`src/rtl/f_mul_arbiter.sv`:
```
// Round-robin arbiter sharing one fixed-latency pipelined FP multiplier among NREQ requesters.
// Optional statistics counters are enabled with `define F_MUL_ARBITER_STATS_EN.
module f_mul_arbiter #(
    parameter int DATA_W  = 32,
    parameter int NREQ    = 4,
    parameter int ID_W    = 2,
    parameter int MUL_LAT = 4
) (
    input  logic                   clk,
    input  logic                   rst,
    input  logic                   running,
    input  logic                   run,
    input  logic [NREQ-1:0]        req_valid,
    input  logic [NREQ*DATA_W-1:0] req_a,
    input  logic [NREQ*DATA_W-1:0] req_b,
    output logic [NREQ-1:0]        req_ready,
    output logic [DATA_W-1:0]      mul_a,
    output logic [DATA_W-1:0]      mul_b,
    input  logic [DATA_W-1:0]      mul_res,
    output logic                   res_valid,
    output logic [ID_W-1:0]        res_id,
    output logic [DATA_W-1:0]      res_data,
    output logic                   busy
`ifdef F_MUL_ARBITER_STATS_EN
    ,
    output logic [31:0]            issue_count,
    output logic [31:0]            conflict_count
`endif
);

    localparam logic [ID_W-1:0] LAST_INIT = ID_W'(NREQ - 1);

    logic [ID_W-1:0]   last;
    logic              grant_en;
    logic              grant_any;
    logic [ID_W-1:0]   grant_id;
    logic [DATA_W-1:0] sel_a;
    logic [DATA_W-1:0] sel_b;
    logic [MUL_LAT:0]  tag_valid;
    logic [ID_W-1:0]   tag_id [MUL_LAT+1];

    // rst is included so the grant drops the instant reset is asserted.
    assign grant_en = running & ~run & ~rst;

    always_comb begin
        int idx;
        req_ready = '0;
        grant_id  = '0;
        grant_any = 1'b0;
        idx       = 0;
        if (grant_en) begin
            for (int k = 1; k <= NREQ; k++) begin
                idx = (int'(last) + k) % NREQ;
                for (int i = 0; i < NREQ; i++) begin
                    if (!grant_any && (i == idx) && req_valid[i]) begin
                        req_ready[i] = 1'b1;
                        grant_id     = ID_W'(i);
                        grant_any    = 1'b1;
                    end
                end
            end
        end
    end

    always_comb begin
        sel_a = '0;
        sel_b = '0;
        for (int i = 0; i < NREQ; i++) begin
            if (req_ready[i]) begin
                sel_a = req_a[i*DATA_W +: DATA_W];
                sel_b = req_b[i*DATA_W +: DATA_W];
            end
        end
    end

    always_ff @(posedge clk or posedge rst) begin
        if (rst) begin
            mul_a <= '0;
            mul_b <= '0;
            last  <= LAST_INIT;
        end else if (run) begin
            last <= LAST_INIT;
        end else if (grant_any) begin
            mul_a <= sel_a;
            mul_b <= sel_b;
            last  <= grant_id;
        end
    end

    // The multiplier never stalls, so the tag pipeline shifts every cycle.
    always_ff @(posedge clk or posedge rst) begin
        if (rst) begin
            tag_valid <= '0;
            for (int s = 0; s <= MUL_LAT; s++) tag_id[s] <= '0;
        end else if (run) begin
            tag_valid <= '0;
        end else begin
            tag_valid <= {tag_valid[MUL_LAT-1:0], grant_any};
            tag_id[0] <= grant_id;
            for (int s = 1; s <= MUL_LAT; s++) tag_id[s] <= tag_id[s-1];
        end
    end

    assign res_valid = tag_valid[MUL_LAT];
    assign res_id    = res_valid ? tag_id[MUL_LAT] : '0;
    assign res_data  = res_valid ? mul_res : '0;
    assign busy      = |tag_valid;

`ifdef F_MUL_ARBITER_STATS_EN
    logic multi_req;
    assign multi_req = ($countones(req_valid) > 1);

    always_ff @(posedge clk or posedge rst) begin
        if (rst) begin
            issue_count    <= '0;
            conflict_count <= '0;
        end else if (run) begin
            issue_count    <= '0;
            conflict_count <= '0;
        end else begin
            if (grant_any && (issue_count != '1)) issue_count <= issue_count + 32'd1;
            if (grant_en && multi_req && (conflict_count != '1))
                conflict_count <= conflict_count + 32'd1;
        end
    end
`endif

endmodule

```
`config.mk`:
```
export PLATFORM = ihp-sg13g2
export DESIGN_NAME = f_mul_arbiter
export DESIGN_NICKNAME = d
export VERILOG_FILES = /design/src/rtl/f_mul_arbiter.sv
export SDC_FILE = /design/constraint.sdc
export NUM_CORES = 1
export LEC_CHECK = 0
export ABC_AREA = 0
export BUFFER_PORTS_ARGS = -buffer_cell sg13g2_buf_1
export CAP_MARGIN = 20
export CORE_MARGIN = 25
export CORE_UTILIZATION = 30
export CTS_CLUSTER_DIAMETER = 150
export DETAILED_ROUTE_END_ITERATION = 10
export GPL_TIMING_DRIVEN = 0
export PLACE_DENSITY_LB_ADDON = 0.05
export SLEW_MARGIN = 15
export SYNTH_ARGS = -nofsm -noshare
export SYNTH_HDL_FRONTEND = slang
export SYNTH_SLANG_ARGS = --single-unit
```
`constraint.sdc`:
```
create_clock -name clk -period 4.3 [get_ports clk]
set_clock_uncertainty 0.05 [all_clocks]
set_input_delay 1.075 -clock clk [delete_from_list [all_inputs] [get_ports clk]]
set_output_delay 1.075 -clock clk [all_outputs]
set_load 0.05 [all_outputs]
```
==> results of run 1 <==
==> synthesized netlist by cell type (all sizes together) (4+ instances only) <==
| cell type | instances |
|---|---|
| a22oi | 128 |
| dfrbpq | 81 |
| inv | 71 |
| a221oi | 65 |
| buf | 55 |
| and2 | 35 |
| mux2 | 7 |
| o21ai | 6 |
| a21o | 5 |
| nand2b | 5 |
| nor2b | 5 |
| a21oi | 4 |
==> report_power, final <==
group	switching, mW	internal, mW
Clock	0.261	0.567
Combinational	0.366	0.155
Sequential	0.0382	1.16
==> layer usage <==
metal / GRT usage (%) / up-vias / share of wire [%]
Metal1: - / 2868 / -
Metal2: 23.3 / 2693 / 49
Metal3: 17.6 / 104 / 49
Metal4: 0.185 / 4 / 1.9
Metal5: 0 / - / 0.044
==> state kept, by name (all words and copies together), names as in the netlist <==
name / flops
last: 2
tag_id: 10
mul_b: 32
tag_valid: 5
mul_a: 32
==> per-stage QoR <==
| stage | cell area [um2] | util (%) | setup WS (ns) | hold slack (ns) |
|---|---|---|---|---|
| global route | 12500 | 46.3 | 0.493 | 0.230 |
| CTS | 12400 | 46.2 | 0.604 | 0.220 |
| floorplan | 8300 | - | 1.38 | 0.205 |
| global placement | 11200 | 41.6 | 0.847 | 0.209 |
| detailed placement | 11600 | 43.1 | 0.610 | 0.214 |
| finish | 12500 | 46.3 | 0.614 | 0.219 |
==> path summary, 6_finish.rpt <==
path | end | slack (ns) | depth (start not counted)
setup / recovery | req_ready[0] | 0.61 | 10
hold / removal | tag_valid[3]$_DFF_PP0_ | 0.22 | 1
setup reg to reg | mul_a[8]$_DFFE_PP0P_ | 2.23 | 12
hold reg to reg | tag_valid[3]$_DFF_PP0_ | 0.22 | 1
max in group asynchronous | mul_a[9]$_DFFE_PP0P_ | 2.42 | 5
min in group asynchronous | mul_b[26]$_DFFE_PP0P_ | 1.16 | 3
==> cell type report <==
class                      instances  area [um2]  share of cell area (%)
multi-input combinational        275        3190                    25.6
clock buffer                      17         749                    6.01
clock inverter                    15        81.6                   0.655
sequential                        81        3970                    31.8
timing repair buffer             458        3320                    26.7
inverter                          71         386                    3.10
buffer                            55         764                    6.13
==> cells by family after synthesis <==
group / Yosys count / share of synthesized area, %
DFF: 81 / 47.8
and+or+nand+nor: 60 / 6.84
buffers and inverters: 126 / 13.9
AOI/OAI and AO/OA: 208 / 30.0
muxes: 7 / 1.53
==> placed cells by master, fill, tap and decap left out, drive strengths merged <==
master and instances:
a21o 5, a21oi 4, a221oi 65, a22oi 128, and2 35, and4 2
buf 530, dfrbpq 81, inv 86, mux2 7, nand2 3, nand2b 5
nand3b 1, nor2 2, nor2b 5, nor3 2, nor4 2, o21ai 6
or2 2, or3 1
==> report_table.html, run 1 <==
<table>
<tr><th>Metric</th><th>Value</th></tr>
<tr><th colspan="2">Timing</th></tr>
<tr><td>Summed negative setup slack over all endpoints</td><td>0 ns</td></tr>
<tr><td>Minimum period implied by the final worst setup slack</td><td>3.69 ns</td></tr>
<tr><td>Final Hold Violating Endpoints</td><td>0</td></tr>
<tr><td>Pin slew with the least headroom to its limit</td><td>0.351 ns</td></tr>
<tr><td>Final setup violation count</td><td>0</td></tr>
<tr><td>Final worst-path cycle share</td><td>85.7%</td></tr>
<tr><td>Pins over their fanout limit</td><td>1</td></tr>
<tr><td>Upper clock frequency limit</td><td>271 MHz</td></tr>
<tr><td>Number of pins with negative max-slew slack in the final report</td><td>0</td></tr>
<tr><td>RSZ-0062 raised after global routing</td><td>false</td></tr>
<tr><td>Rel. slew slack</td><td>86.0%</td></tr>
<tr><th colspan="2">Logic synthesis</th></tr>
<tr><td>Top cell type's share of synthesized area</td><td>47.8%</td></tr>
<tr><td>Mapped Avg Cell Area</td><td>17.2 um2</td></tr>
<tr><td>Gate count of the mapped netlist</td><td>482</td></tr>
<tr><td>Total standard cell area after synthesis</td><td>8300 um2</td></tr>
<tr><td>Biggest area contributors in the synthesized netlist</td><td>sg13g2_dfrbpq_1, sg13g2_a22oi_1, sg13g2_a221oi_1</td></tr>
<tr><td>Sequential cell area fraction in the yosys report</td><td>47.8%</td></tr>
<tr><td>Number of warnings issued by yosys</td><td>1</td></tr>
<tr><td>Largest area contributor in the netlist</td><td>sg13g2_dfrbpq_1</td></tr>
<tr><td>Flip-flop and latch count after synthesis</td><td>81</td></tr>
<tr><td>Synth cell types</td><td>27</td></tr>
<tr><td>Most common flop cell mapped by yosys</td><td>sg13g2_dfrbpq_1</td></tr>
<tr><td>Syn_nets</td><td>778</td></tr>
<tr><th colspan="2">Critical path</th></tr>
<tr><td>Family with the most delay on the worst path</td><td>buffers and inverters</td></tr>
<tr><td>Max stage delay on crit path</td><td>0.21 ns</td></tr>
<tr><td>Cell breakdown of the critical path</td><td>buf_1 -&gt; a21o_1 -&gt; a221oi_1 -&gt; buf_2 -&gt; buf_8 -&gt; buf_1 -&gt; buf_4 -&gt; buf_1 -&gt; and2_1 -&gt; buf_1</td></tr>
<tr><td>CP Data Required Time</td><td>3.17 ns</td></tr>
<tr><td>CP startpoint</td><td>req_valid[2]</td></tr>
<tr><td>Startpoint types</td><td>input pin</td></tr>
<tr><td>Most prevalent standard cell on the critical path</td><td>sg13g2_buf_1</td></tr>
<tr><td>Crit Path Class</td><td>in -&gt; out</td></tr>
<tr><td>Worst Path Arrival</td><td>2.56 ns</td></tr>
<tr><td>Crit Reg-Reg Startpoint</td><td>last[1]$_DFFE_PP1P_</td></tr>
<tr><td>Critical path peak fanout</td><td>8</td></tr>
<tr><td>Worst path slowest cell</td><td>sg13g2_buf_1</td></tr>
<tr><td>Sort of element at the end of the critical path</td><td>primary output</td></tr>
<tr><td>Number of buffer and inverter instances along the worst setup path</td><td>7</td></tr>
<tr><th colspan="2">Floorplan</th></tr>
<tr><td>Site Rows</td><td>43</td></tr>
<tr><td>Die area</td><td>46800 um2</td></tr>
<tr><td>Placeable core region</td><td>26900 um2</td></tr>
<tr><td>Number of tapcells</td><td>0</td></tr>
<tr><td>Effective utilization at floorplan</td><td>30.9%</td></tr>
<tr><td>Ports</td><td>400</td></tr>
<tr><td>Width of the die</td><td>216 um</td></tr>
<tr><td>DIE HEIGHT</td><td>216 um</td></tr>
<tr><th colspan="2">Clocking</th></tr>
<tr><td>H-tree levels</td><td>4</td></tr>
<tr><td>Clock edge transition at the registers on the reported setup and hold paths</td><td>0.03 ns</td></tr>
<tr><td>Maximum root-to-sink buffer count</td><td>2</td></tr>
<tr><td>CTS tree</td><td>built</td></tr>
<tr><td>Number of buffers added for setup after CTS</td><td>0</td></tr>
<tr><td>Number of cells upsized or downsized after cts</td><td>0</td></tr>
<tr><td>Worst-Skew Late Latency</td><td>0.30 ns</td></tr>
<tr><td>Hold buffer count at cts</td><td>0</td></tr>
<tr><td>Clock buffer count from CTS</td><td>17</td></tr>
<tr><td>Root Buffer</td><td>sg13g2_buf_8</td></tr>
<tr><td>CTS Sinks</td><td>81</td></tr>
<tr><th colspan="2">Placement</th></tr>
<tr><td>Input/output buffers</td><td>397</td></tr>
<tr><td>Detail Placement HPWL</td><td>31900 um</td></tr>
<tr><td>RePlAce Congestion</td><td>0.687</td></tr>
<tr><td>Post-placement cell count</td><td>938</td></tr>
<tr><th colspan="2">Final layout</th></tr>
<tr><td>Area Overhead vs Synth</td><td>50.0%</td></tr>
<tr><td>Number of inserted filler cells in the final layout</td><td>1693</td></tr>
<tr><td>Count of antenna diodes in the layout</td><td>0</td></tr>
<tr><td>Count of placed standard cells in the final layout, fillers left out</td><td>972</td></tr>
<tr><td>Share of final-layout standard cells stronger than drive strength 1</td><td>5.97%</td></tr>
<tr><td>Number of nets in the layout</td><td>1255</td></tr>
<tr><th colspan="2">Detailed routing</th></tr>
<tr><td>Antenna-violating nets left</td><td>0</td></tr>
<tr><td>Post-route Metal2 wirelength</td><td>17800 um</td></tr>
<tr><td>Total number of vias</td><td>5669</td></tr>
<tr><td>Initial DRC count</td><td>337</td></tr>
<tr><td>First-pass detailed-route iteration total</td><td>4</td></tr>
<tr><td>Vias per cell</td><td>5.83</td></tr>
<tr><td># DRC</td><td>0</td></tr>
<tr><td>Metal3 layer wire length in the routed design</td><td>17900 um</td></tr>
<tr><td>DRT Wirelength</td><td>36400 um</td></tr>
<tr><td>Wire length per cell after detailed routing</td><td>37.4 um</td></tr>
<tr><td>Wire length on Metal4</td><td>673 um</td></tr>
<tr><th colspan="2">Job</th></tr>
<tr><td>Max_cap viols</td><td>0</td></tr>
<tr><th colspan="2">Hold path</th></tr>
<tr><td>Hold/Removal Path Class</td><td>reg -&gt; reg</td></tr>
<tr><td>Source of the worst hold timing path</td><td>tag_valid[2]$_DFF_PP0_</td></tr>
<tr><th colspan="2">Global route</th></tr>
<tr><td>Global-route wire length before repair</td><td>51500 um</td></tr>
<tr><td>Initial antenna violation count</td><td>0</td></tr>
<tr><td>GR Util All Layers</td><td>10.1%</td></tr>
<tr><td>Pin count of the biggest net entering global routing</td><td>17</td></tr>
<tr><td>Vias in the first global route</td><td>6187</td></tr>
<tr><td>Remaining Overflow, GRT</td><td>0</td></tr>
<tr><th colspan="2">Power and ir drop</th></tr>
<tr><td>Largest vdd supply drop</td><td>4.71 mV</td></tr>
<tr><td>Pwr per Cell Area</td><td>205 nW/um2</td></tr>
<tr><td>Total power</td><td>2.55 mW</td></tr>
<tr><td>Pleak</td><td>971 nW</td></tr>
<tr><th colspan="2">Outcome</th></tr>
<tr><td>Result of the run</td><td>finished, violations left</td></tr>
<tr><td>Violations in the final reports</td><td>max-fanout violations</td></tr>
</table>
No activity file was read; power rests on OpenSTA's default activity.
==> inputs of run 2 (changes only) <==
--- a/config.mk
+++ b/config.mk
@@ -6,6 +6,7 @@
 export NUM_CORES = 1
 export LEC_CHECK = 0
 export ABC_AREA = 0
+export ABC_CLOCK_PERIOD_IN_PS = 4300
 export BUFFER_PORTS_ARGS = -buffer_cell sg13g2_buf_1
 export CAP_MARGIN = 20
 export CORE_MARGIN = 25
@@ -13,7 +14,8 @@
 export CTS_CLUSTER_DIAMETER = 150
 export DETAILED_ROUTE_END_ITERATION = 10
 export GPL_TIMING_DRIVEN = 0
-export PLACE_DENSITY_LB_ADDON = 0.05
+export PLACE_DENSITY_LB_ADDON = 0.12
+export RECOVER_POWER = 100
 export SLEW_MARGIN = 15
 export SYNTH_ARGS = -nofsm -noshare
 export SYNTH_HDL_FRONTEND = slang
==> report_table.html, run 2 (same netlist as run 1, synthesis figures left out) <==
<table>
<tr><th>Metric</th><th>Value</th></tr>
<tr><th colspan="2">Outcome</th></tr>
<tr><td>Result of the run</td><td>finished, violations left</td></tr>
<tr><td>Violations in the final reports</td><td>max-fanout violations</td></tr>
<tr><th colspan="2">Floorplan</th></tr>
<tr><td>DIE HEIGHT</td><td>216 um</td></tr>
<tr><td>Ports</td><td>400</td></tr>
<tr><td>Die area</td><td>46800 um2</td></tr>
<tr><td>Placeable core region</td><td>26900 um2</td></tr>
<tr><td>Number of tapcells</td><td>0</td></tr>
<tr><td>Site Rows</td><td>43</td></tr>
<tr><td>Effective utilization at floorplan</td><td>30.9%</td></tr>
<tr><td>Width of the die</td><td>216 um</td></tr>
<tr><th colspan="2">Clocking</th></tr>
<tr><td>Number of buffers added for setup after CTS</td><td>0</td></tr>
<tr><td>Clock edge transition at the registers on the reported setup and hold paths</td><td>0.03 ns</td></tr>
<tr><td>Hold buffer count at cts</td><td>0</td></tr>
<tr><td>Worst-Skew Late Latency</td><td>0.30 ns</td></tr>
<tr><td>Number of cells upsized or downsized after cts</td><td>0</td></tr>
<tr><td>Clock buffer count from CTS</td><td>17</td></tr>
<tr><td>Maximum root-to-sink buffer count</td><td>2</td></tr>
<tr><td>CTS tree</td><td>built</td></tr>
<tr><td>H-tree levels</td><td>4</td></tr>
<tr><td>Root Buffer</td><td>sg13g2_buf_8</td></tr>
<tr><td>CTS Sinks</td><td>81</td></tr>
<tr><th colspan="2">Timing</th></tr>
<tr><td>RSZ-0062 raised after global routing</td><td>false</td></tr>
<tr><td>Pin slew with the least headroom to its limit</td><td>0.279 ns</td></tr>
<tr><td>Number of pins with negative max-slew slack in the final report</td><td>0</td></tr>
<tr><td>Pins over their fanout limit</td><td>1</td></tr>
<tr><td>Worst Hold Slack</td><td>0.218 ns</td></tr>
<tr><td>Minimum period implied by the final worst setup slack</td><td>3.68 ns</td></tr>
<tr><td>Rel. slew slack</td><td>88.9%</td></tr>
<tr><td>Least setup slack across all paths after layout</td><td>0.618 ns</td></tr>
<tr><td>Final Hold Violating Endpoints</td><td>0</td></tr>
<tr><td>Final worst-path cycle share</td><td>85.6%</td></tr>
<tr><td>Summed negative setup slack over all endpoints</td><td>0 ns</td></tr>
<tr><td>Final setup violation count</td><td>0</td></tr>
<tr><td>Upper clock frequency limit</td><td>272 MHz</td></tr>
<tr><th colspan="2">Detailed routing</th></tr>
<tr><td>Total number of vias</td><td>5656</td></tr>
<tr><td>Wire length on Metal4</td><td>690 um</td></tr>
<tr><td>Metal3 layer wire length in the routed design</td><td>17000 um</td></tr>
<tr><td>Initial DRC count</td><td>319</td></tr>
<tr><td># DRC</td><td>0</td></tr>
<tr><td>Wire length per cell after detailed routing</td><td>36.5 um</td></tr>
<tr><td>DRT Wirelength</td><td>35500 um</td></tr>
<tr><td>Antenna-violating nets left</td><td>0</td></tr>
<tr><td>First-pass detailed-route iteration total</td><td>4</td></tr>
<tr><td>Vias per cell</td><td>5.81</td></tr>
<tr><td>Post-route Metal2 wirelength</td><td>17800 um</td></tr>
<tr><th colspan="2">Power and ir drop</th></tr>
<tr><td>Power share of the combinational group</td><td>20.3%</td></tr>
<tr><td>Net Switching</td><td>661 uW</td></tr>
<tr><td>Largest vdd supply drop</td><td>3.86 mV</td></tr>
<tr><td>Switching part of the total</td><td>26.0%</td></tr>
<tr><td>Pwr per Cell Area</td><td>208 nW/um2</td></tr>
<tr><td>Pleak</td><td>974 nW</td></tr>
<tr><td>Relative contribution of the clock network to total power</td><td>32.6%</td></tr>
<tr><td>Power Internal</td><td>1.88 mW</td></tr>
<tr><td>Flop pwr share</td><td>47.2%</td></tr>
<tr><th colspan="2">Global route</th></tr>
<tr><td>Vias in the first global route</td><td>6155</td></tr>
<tr><td>Pin count of the biggest net entering global routing</td><td>17</td></tr>
<tr><td>Initial antenna violation count</td><td>0</td></tr>
<tr><td>Remaining Overflow, GRT</td><td>0</td></tr>
<tr><td>GR Util All Layers</td><td>9.77%</td></tr>
<tr><td>Global-route wire length before repair</td><td>49600 um</td></tr>
<tr><th colspan="2">Final layout</th></tr>
<tr><td>Leading registers by flop count</td><td>mul_a x32, mul_b x32, tag_id x10</td></tr>
<tr><td>Util after Layout</td><td>45.5%</td></tr>
<tr><td>Number of inserted filler cells in the final layout</td><td>1704</td></tr>
<tr><td>Area Overhead vs Synth</td><td>47.5%</td></tr>
<tr><td>Number of nets in the layout</td><td>1256</td></tr>
<tr><td>Share of final-layout standard cells stronger than drive strength 1</td><td>4.11%</td></tr>
<tr><td>Leading cell type in the layout, fill and taps excluded</td><td>sg13g2_buf_1</td></tr>
<tr><td>Count of antenna diodes in the layout</td><td>0</td></tr>
<tr><td>Leading cell types in the layout, fill and taps excluded</td><td>sg13g2_buf_1, sg13g2_a22oi_1, sg13g2_inv_1</td></tr>
<tr><th colspan="2">Job</th></tr>
<tr><td>Max_cap viols</td><td>0</td></tr>
<tr><th colspan="2">Hold path</th></tr>
<tr><td>Hold/Removal Path Class</td><td>reg -&gt; reg</td></tr>
<tr><th colspan="2">Critical path</th></tr>
<tr><td>Critical path peak fanout</td><td>8</td></tr>
<tr><td>CP Data Required Time</td><td>3.17 ns</td></tr>
<tr><td>Startpoint types</td><td>input pin</td></tr>
<tr><td>Worst Path Arrival</td><td>2.56 ns</td></tr>
<tr><td>Crit Path Class</td><td>in -&gt; out</td></tr>
<tr><td>Sort of element at the end of the critical path</td><td>primary output</td></tr>
<tr><th colspan="2">Placement</th></tr>
<tr><td>Input/output buffers</td><td>397</td></tr>
<tr><td>Detail Placement HPWL</td><td>31000 um</td></tr>
<tr><td>Post-placement worst setup slack</td><td>0.595 ns</td></tr>
<tr><td>RePlAce Congestion</td><td>0.684</td></tr>
</table>
run 2: cell count changes in the layout (fill, tap and decap cells not counted), moves of 3 or more:
| cell | change |
|---|---|
| sg13g2_buf_1 | +15 |
| sg13g2_buf_16 | -3 |
| sg13g2_buf_2 | -3 |
| sg13g2_buf_4 | -6 |
| sg13g2_buf_8 | -5 |
| sg13g2_dlygate4sd3_1 | +3 |
run 2: layer usage:
| layer | global-route usage, % | vias up | part of all wire, % |
|---|---|---|---|
| Metal3 | 17.0 | 101 | 48 |
| Metal2 | 22.1 | 2674 | 50 |
| Metal5 | 0 | - | 0.020 |
| Metal4 | 0.489 | 2 | 1.9 |
| Metal1 | - | 2879 | - |
run 2: area by class of cell:
class | count | area, um2 | share of cell area (%)
plain buffers | 55 | 546 | 4.46
clock buffers | 17 | 749 | 6.12
clock inverters | 15 | 81.6 | 0.667
inverters | 71 | 386 | 3.16
multi-input cells | 275 | 3180 | 26.0
flip-flops and latches | 81 | 3970 | 32.4
repair buffers | 459 | 3330 | 27.2
run 2: worst max-delay path, cell delays in order:
cell and delay (ns):
sg13g2_buf_1 0.10, sg13g2_a21o_1 0.13, sg13g2_a221oi_1 0.13, sg13g2_buf_2 0.12, sg13g2_buf_8 0.07, sg13g2_buf_1 0.22, sg13g2_buf_1 0.16, sg13g2_buf_1 0.19
sg13g2_and2_1 0.13, sg13g2_buf_1 0.23
run 2: stage by stage:
step / cells / total power, mW / instance area (um2)
2_1_floorplan: 482 / 1.54 / 8300
3_3_place_gp: 879 / 1.72 / 11200
3_5_place_dp: 941 / 1.73 / 11600
4_1_cts: 973 / 2.57 / 12500
5_1_grt: 973 / 2.64 / 12200
6_report: 973 / 2.54 / 12200
run 2: path summary, 6_finish.rpt:
| check | slack [ns] | end | startpoint | cells after the start |
|---|---|---|---|---|
| max | 0.62 | req_ready[0] | req_valid[2] | 10 |
| min | 0.22 | tag_valid[4]$_DFF_PP0_ | tag_valid[3]$_DFF_PP0_ | 1 |
| max reg2reg | 1.53 | mul_a[8]$_DFFE_PP0P_ | last[1]$_DFFE_PP1P_ | 12 |
| min reg2reg | 0.22 | tag_valid[4]$_DFF_PP0_ | tag_valid[3]$_DFF_PP0_ | 1 |
| max in group asynchronous | 2.40 | mul_a[12]$_DFFE_PP0P_ | rst | 5 |
| min in group asynchronous | 1.15 | mul_b[27]$_DFFE_PP0P_ | rst | 3 |
run 2: power by group through the flow:
stage / clock network (mW) / logic (mW) / registers (mW)
finish: 0.828 / 0.515 / 1.20
global route: 0.873 / 0.554 / 1.21
CTS: 0.843 / 0.524 / 1.20
detailed placement: 0 / 0.523 / 1.21
global placement: 0 / 0.511 / 1.21
floorplan: 0 / 0.135 / 1.40
==> inputs of run 3 (changes only) <==
--- a/config.mk
+++ b/config.mk
@@ -5,13 +5,14 @@
 export SDC_FILE = /design/constraint.sdc
 export NUM_CORES = 1
 export LEC_CHECK = 0
-export ABC_AREA = 0
+export ABC_AREA = 1
 export ABC_CLOCK_PERIOD_IN_PS = 4300
 export BUFFER_PORTS_ARGS = -buffer_cell sg13g2_buf_1
 export CAP_MARGIN = 20
 export CORE_MARGIN = 25
 export CORE_UTILIZATION = 30
 export CTS_CLUSTER_DIAMETER = 150
+export CTS_CLUSTER_SIZE = 6
 export DETAILED_ROUTE_END_ITERATION = 10
 export GPL_TIMING_DRIVEN = 0
 export PLACE_DENSITY_LB_ADDON = 0.12
==> constraint.sdc (replaced) <==
create_clock -name clk -period 4.3 [get_ports clk]
set_clock_uncertainty 0.05 [all_clocks]
set_input_delay 1.075 -clock clk [delete_from_list [all_inputs] [get_ports clk]]
set_output_delay 1.075 -clock clk [all_outputs]
set_load 0.1 [all_outputs]
==> report_table.html, run 3 <==
<table>
<tr><th>Metric</th><th>Value</th></tr>
<tr><th colspan="2">Floorplan</th></tr>
<tr><td>Die area</td><td>54700 um2</td></tr>
<tr><td>Effective utilization at floorplan</td><td>30.5%</td></tr>
<tr><td>Site Rows</td><td>48</td></tr>
<tr><td>Placeable core region</td><td>33300 um2</td></tr>
<tr><td>DIE HEIGHT</td><td>234 um</td></tr>
<tr><td>Number of tapcells</td><td>0</td></tr>
<tr><td>Ports</td><td>400</td></tr>
<tr><td>Width of the die</td><td>234 um</td></tr>
<tr><th colspan="2">Global route</th></tr>
<tr><td>Remaining Overflow, GRT</td><td>0</td></tr>
<tr><td>Pin count of the biggest net entering global routing</td><td>17</td></tr>
<tr><td>Global-route wire length before repair</td><td>56900 um</td></tr>
<tr><td>Initial antenna violation count</td><td>0</td></tr>
<tr><td>GR Util All Layers</td><td>9.76%</td></tr>
<tr><td>Vias in the first global route</td><td>6897</td></tr>
<tr><th colspan="2">Final layout</th></tr>
<tr><td>Leading cell types in the layout, fill and taps excluded</td><td>sg13g2_buf_1, sg13g2_nand2_1, sg13g2_nand3_1</td></tr>
<tr><td>Share of final-layout standard cells stronger than drive strength 1</td><td>6.93%</td></tr>
<tr><td>Area Overhead vs Synth</td><td>38.1%</td></tr>
<tr><td>Util after Layout</td><td>42.1%</td></tr>
<tr><td>Count of placed standard cells in the final layout, fillers left out</td><td>1241</td></tr>
<tr><td>Count of antenna diodes in the layout</td><td>0</td></tr>
<tr><td>Number of nets in the layout</td><td>1524</td></tr>
<tr><td>Design Area, Final</td><td>14000 um2</td></tr>
<tr><td>Leading cell type in the layout, fill and taps excluded</td><td>sg13g2_buf_1</td></tr>
<tr><td>Leading registers by flop count</td><td>mul_a x32, mul_b x32, tag_id x10</td></tr>
<tr><th colspan="2">Critical path</th></tr>
<tr><td>Cell breakdown of the critical path</td><td>buf_1 -&gt; nand3_1 -&gt; nand2_1 -&gt; nor2_2 -&gt; nand4_1 -&gt; nor3_2 -&gt; nand3_1 -&gt; buf_4 -&gt; o21ai_1 -&gt; buf_1 -&gt; buf_8 -&gt; buf_2 -&gt; buf_8 -&gt; and2_1 -&gt; buf_2</td></tr>
<tr><td>Sort of element at the end of the critical path</td><td>primary output</td></tr>
<tr><td>Crit Path Class</td><td>in -&gt; out</td></tr>
<tr><td>Startpoint types</td><td>input pin</td></tr>
<tr><td>Family with the most delay on the worst path</td><td>buffers and inverters</td></tr>
<tr><td>CP startpoint</td><td>req_valid[3]</td></tr>
<tr><td>Worst path slowest cell</td><td>sg13g2_buf_2</td></tr>
<tr><td>Crit Reg-Reg Startpoint</td><td>last[1]$_DFFE_PP1P_</td></tr>
<tr><td>Critical path peak fanout</td><td>8</td></tr>
<tr><td>Total number of cells along the worst setup path</td><td>15</td></tr>
<tr><td>Worst Path Arrival</td><td>2.92 ns</td></tr>
<tr><td>Depth of the most critical reg-to-reg path</td><td>20</td></tr>
<tr><td>Max stage delay on crit path</td><td>0.22 ns</td></tr>
<tr><td>Number of buffer and inverter instances along the worst setup path</td><td>7</td></tr>
<tr><td>CP Data Required Time</td><td>3.17 ns</td></tr>
<tr><th colspan="2">Clocking</th></tr>
<tr><td>Clock edge transition at the registers on the reported setup and hold paths</td><td>0.03 ns</td></tr>
<tr><td>H-tree levels</td><td>4</td></tr>
<tr><td>CTS tree</td><td>built</td></tr>
<tr><td>Worst-Skew Late Latency</td><td>0.30 ns</td></tr>
<tr><td>CTS Sinks</td><td>81</td></tr>
<tr><td>Clock buffer count from CTS</td><td>17</td></tr>
<tr><td>Maximum root-to-sink buffer count</td><td>2</td></tr>
<tr><td>Root Buffer</td><td>sg13g2_buf_8</td></tr>
<tr><th colspan="2">Logic synthesis</th></tr>
<tr><td>Flip-flop and latch count after synthesis</td><td>81</td></tr>
<tr><td>Syn_nets</td><td>1040</td></tr>
<tr><td>Biggest area contributors in the synthesized netlist</td><td>sg13g2_dfrbpq_1, sg13g2_nand3_1, sg13g2_nand2_1</td></tr>
<tr><td>Synth cell types</td><td>28</td></tr>
<tr><td>Cell types with the highest counts after synthesis</td><td>sg13g2_nand3_1, sg13g2_nand2_1, sg13g2_dfrbpq_1, sg13g2_a21oi_1, sg13g2_nand2_2</td></tr>
<tr><td>Sequential cell area fraction in the yosys report</td><td>39.1%</td></tr>
<tr><td>Number of warnings issued by yosys</td><td>1</td></tr>
<tr><td>Mapped Avg Cell Area</td><td>13.6 um2</td></tr>
<tr><td>Largest area contributor in the netlist</td><td>sg13g2_dfrbpq_1</td></tr>
<tr><td>Gate count of the mapped netlist</td><td>744</td></tr>
<tr><td>Top cell type's share of synthesized area</td><td>39.1%</td></tr>
<tr><td>Total standard cell area after synthesis</td><td>10100 um2</td></tr>
<tr><td>Library cell with the highest instance count after synthesis</td><td>sg13g2_nand3_1</td></tr>
<tr><td>Most common flop cell mapped by yosys</td><td>sg13g2_dfrbpq_1</td></tr>
<tr><th colspan="2">Detailed routing</th></tr>
<tr><td>Wire length per cell after detailed routing</td><td>32.9 um</td></tr>
<tr><td>Vias per cell</td><td>5.42</td></tr>
<tr><td>Total number of vias</td><td>6724</td></tr>
<tr><td>Initial DRC count</td><td>400</td></tr>
<tr><td>Antenna-violating nets left</td><td>0</td></tr>
<tr><td># DRC</td><td>0</td></tr>
<tr><td>First-pass detailed-route iteration total</td><td>4</td></tr>
<tr><td>DRT Wirelength</td><td>40900 um</td></tr>
<tr><th colspan="2">Timing</th></tr>
<tr><td>Final Hold Violating Endpoints</td><td>0</td></tr>
<tr><td>Pin slew with the least headroom to its limit</td><td>0.474 ns</td></tr>
<tr><td>Summed negative setup slack over all endpoints</td><td>0 ns</td></tr>
<tr><td>Least setup slack across all paths after layout</td><td>0.257 ns</td></tr>
<tr><td>Rel. slew slack</td><td>81.1%</td></tr>
<tr><td>Final setup violation count</td><td>0</td></tr>
<tr><td>Worst Hold Slack</td><td>0.218 ns</td></tr>
<tr><td>Final worst-path cycle share</td><td>94.0%</td></tr>
<tr><td>Pins over their fanout limit</td><td>1</td></tr>
<tr><td>Minimum period implied by the final worst setup slack</td><td>4.04 ns</td></tr>
<tr><td>RSZ-0062 raised after global routing</td><td>false</td></tr>
<tr><td>Upper clock frequency limit</td><td>247 MHz</td></tr>
<tr><td>Number of pins with negative max-slew slack in the final report</td><td>0</td></tr>
<tr><th colspan="2">Outcome</th></tr>
<tr><td>Violations in the final reports</td><td>max-fanout violations</td></tr>
<tr><td>Result of the run</td><td>finished, violations left</td></tr>
<tr><th colspan="2">Placement</th></tr>
<tr><td>Detail Placement HPWL</td><td>35300 um</td></tr>
<tr><td>Input/output buffers</td><td>397</td></tr>
<tr><td>Placed instance area</td><td>13500 um2</td></tr>
<tr><td>Post-placement cell count</td><td>1208</td></tr>
<tr><td>RePlAce Congestion</td><td>0.631</td></tr>
<tr><td>Post-placement worst setup slack</td><td>-0.495 ns</td></tr>
<tr><th colspan="2">Hold path</th></tr>
<tr><td>Source of the worst hold timing path</td><td>tag_valid[3]$_DFF_PP0_</td></tr>
<tr><td>Hold/Removal Path Class</td><td>reg -&gt; reg</td></tr>
<tr><td>Worst Hold Path Cells</td><td>2</td></tr>
<tr><th colspan="2">Job</th></tr>
<tr><td>Max_cap viols</td><td>0</td></tr>
<tr><th colspan="2">Power and ir drop</th></tr>
<tr><td>Total power</td><td>3.00 mW</td></tr>
<tr><td>Pleak</td><td>1260 nW</td></tr>
<tr><td>Largest vdd supply drop</td><td>2.81 mV</td></tr>
<tr><td>Pwr per Cell Area</td><td>215 nW/um2</td></tr>
</table>
-- run 3: final timing paths --
kind,to,slack (ns)
setup / recovery,req_ready[0],0.26
hold / removal,tag_valid[4]$_DFF_PP0_,0.22
setup reg to reg,mul_b[16]$_DFFE_PP0P_,1.36
hold reg to reg,tag_valid[4]$_DFF_PP0_,0.22
max in group asynchronous,tag_id[4]$_DFFE_PP0N_,2.45
min in group asynchronous,mul_b[29]$_DFFE_PP0P_,1.15
-- run 3: layout make-up --
| class | count | area, um2 |
|---|---|---|
| clock inverters | 15 | 81.6 |
| clock buffers | 17 | 749 |
| flip-flops and latches | 81 | 3970 |
| repair buffers | 465 | 3410 |
| fillers | 2214 | 19300 |
| inverters | 51 | 312 |
| plain buffers | 59 | 711 |
| multi-input cells | 553 | 4770 |
-- run 3: kinds of logic (layout without fill, tap and decap cells) --
| family | Yosys count | count (layout) | share of synthesized area [%] |
|---|---|---|---|
| compound gates | 68 | 68 | 6.15 |
| buf+inv | 110 | 607 | 12.7 |
| flops | 81 | 81 | 39.1 |
| mux | 8 | 8 | 1.43 |
| simple gates | 477 | 477 | 40.5 |
-- run 3: metal layers --
layer / wire length (um) / GRT usage, % / part of all wire, % / vias to the layer above
Metal5: 0 / 0 / 0 / -
Metal4: 1300 / 0.375 / 3.2 / 0
Metal3: 18700 / 15.7 / 46 / 129
Metal2: 20800 / 23.8 / 51 / 3088
Metal1: - / - / - / 3507
-- run 3: worst register-to-register path, delay by kind of cell (launching register included) --
kind                   cells  stage delay (ns)
and+or+nand+nor           12             1.23
DFF                        1             0.21
buffers and inverters      8             1.33
-- run 3: what timing repair did --
action | in CTS | in global routing
setup buffers | 0 | 2
pin swaps | 0 | 1
hold buffers | 0 | 0
gates cloned | 0 | 0
resized for setup | 7 | 4
setup endpoints to repair | 2 | 3
-- run 3: power breakdown --
group | switching, mW | total (mW) | internal, mW
clock network | 0.273 | 0.841 | 0.567
registers | 0.0467 | 1.27 | 1.22
logic | 0.711 | 0.896 | 0.185
total | 1.03 | 3.00 | 1.97
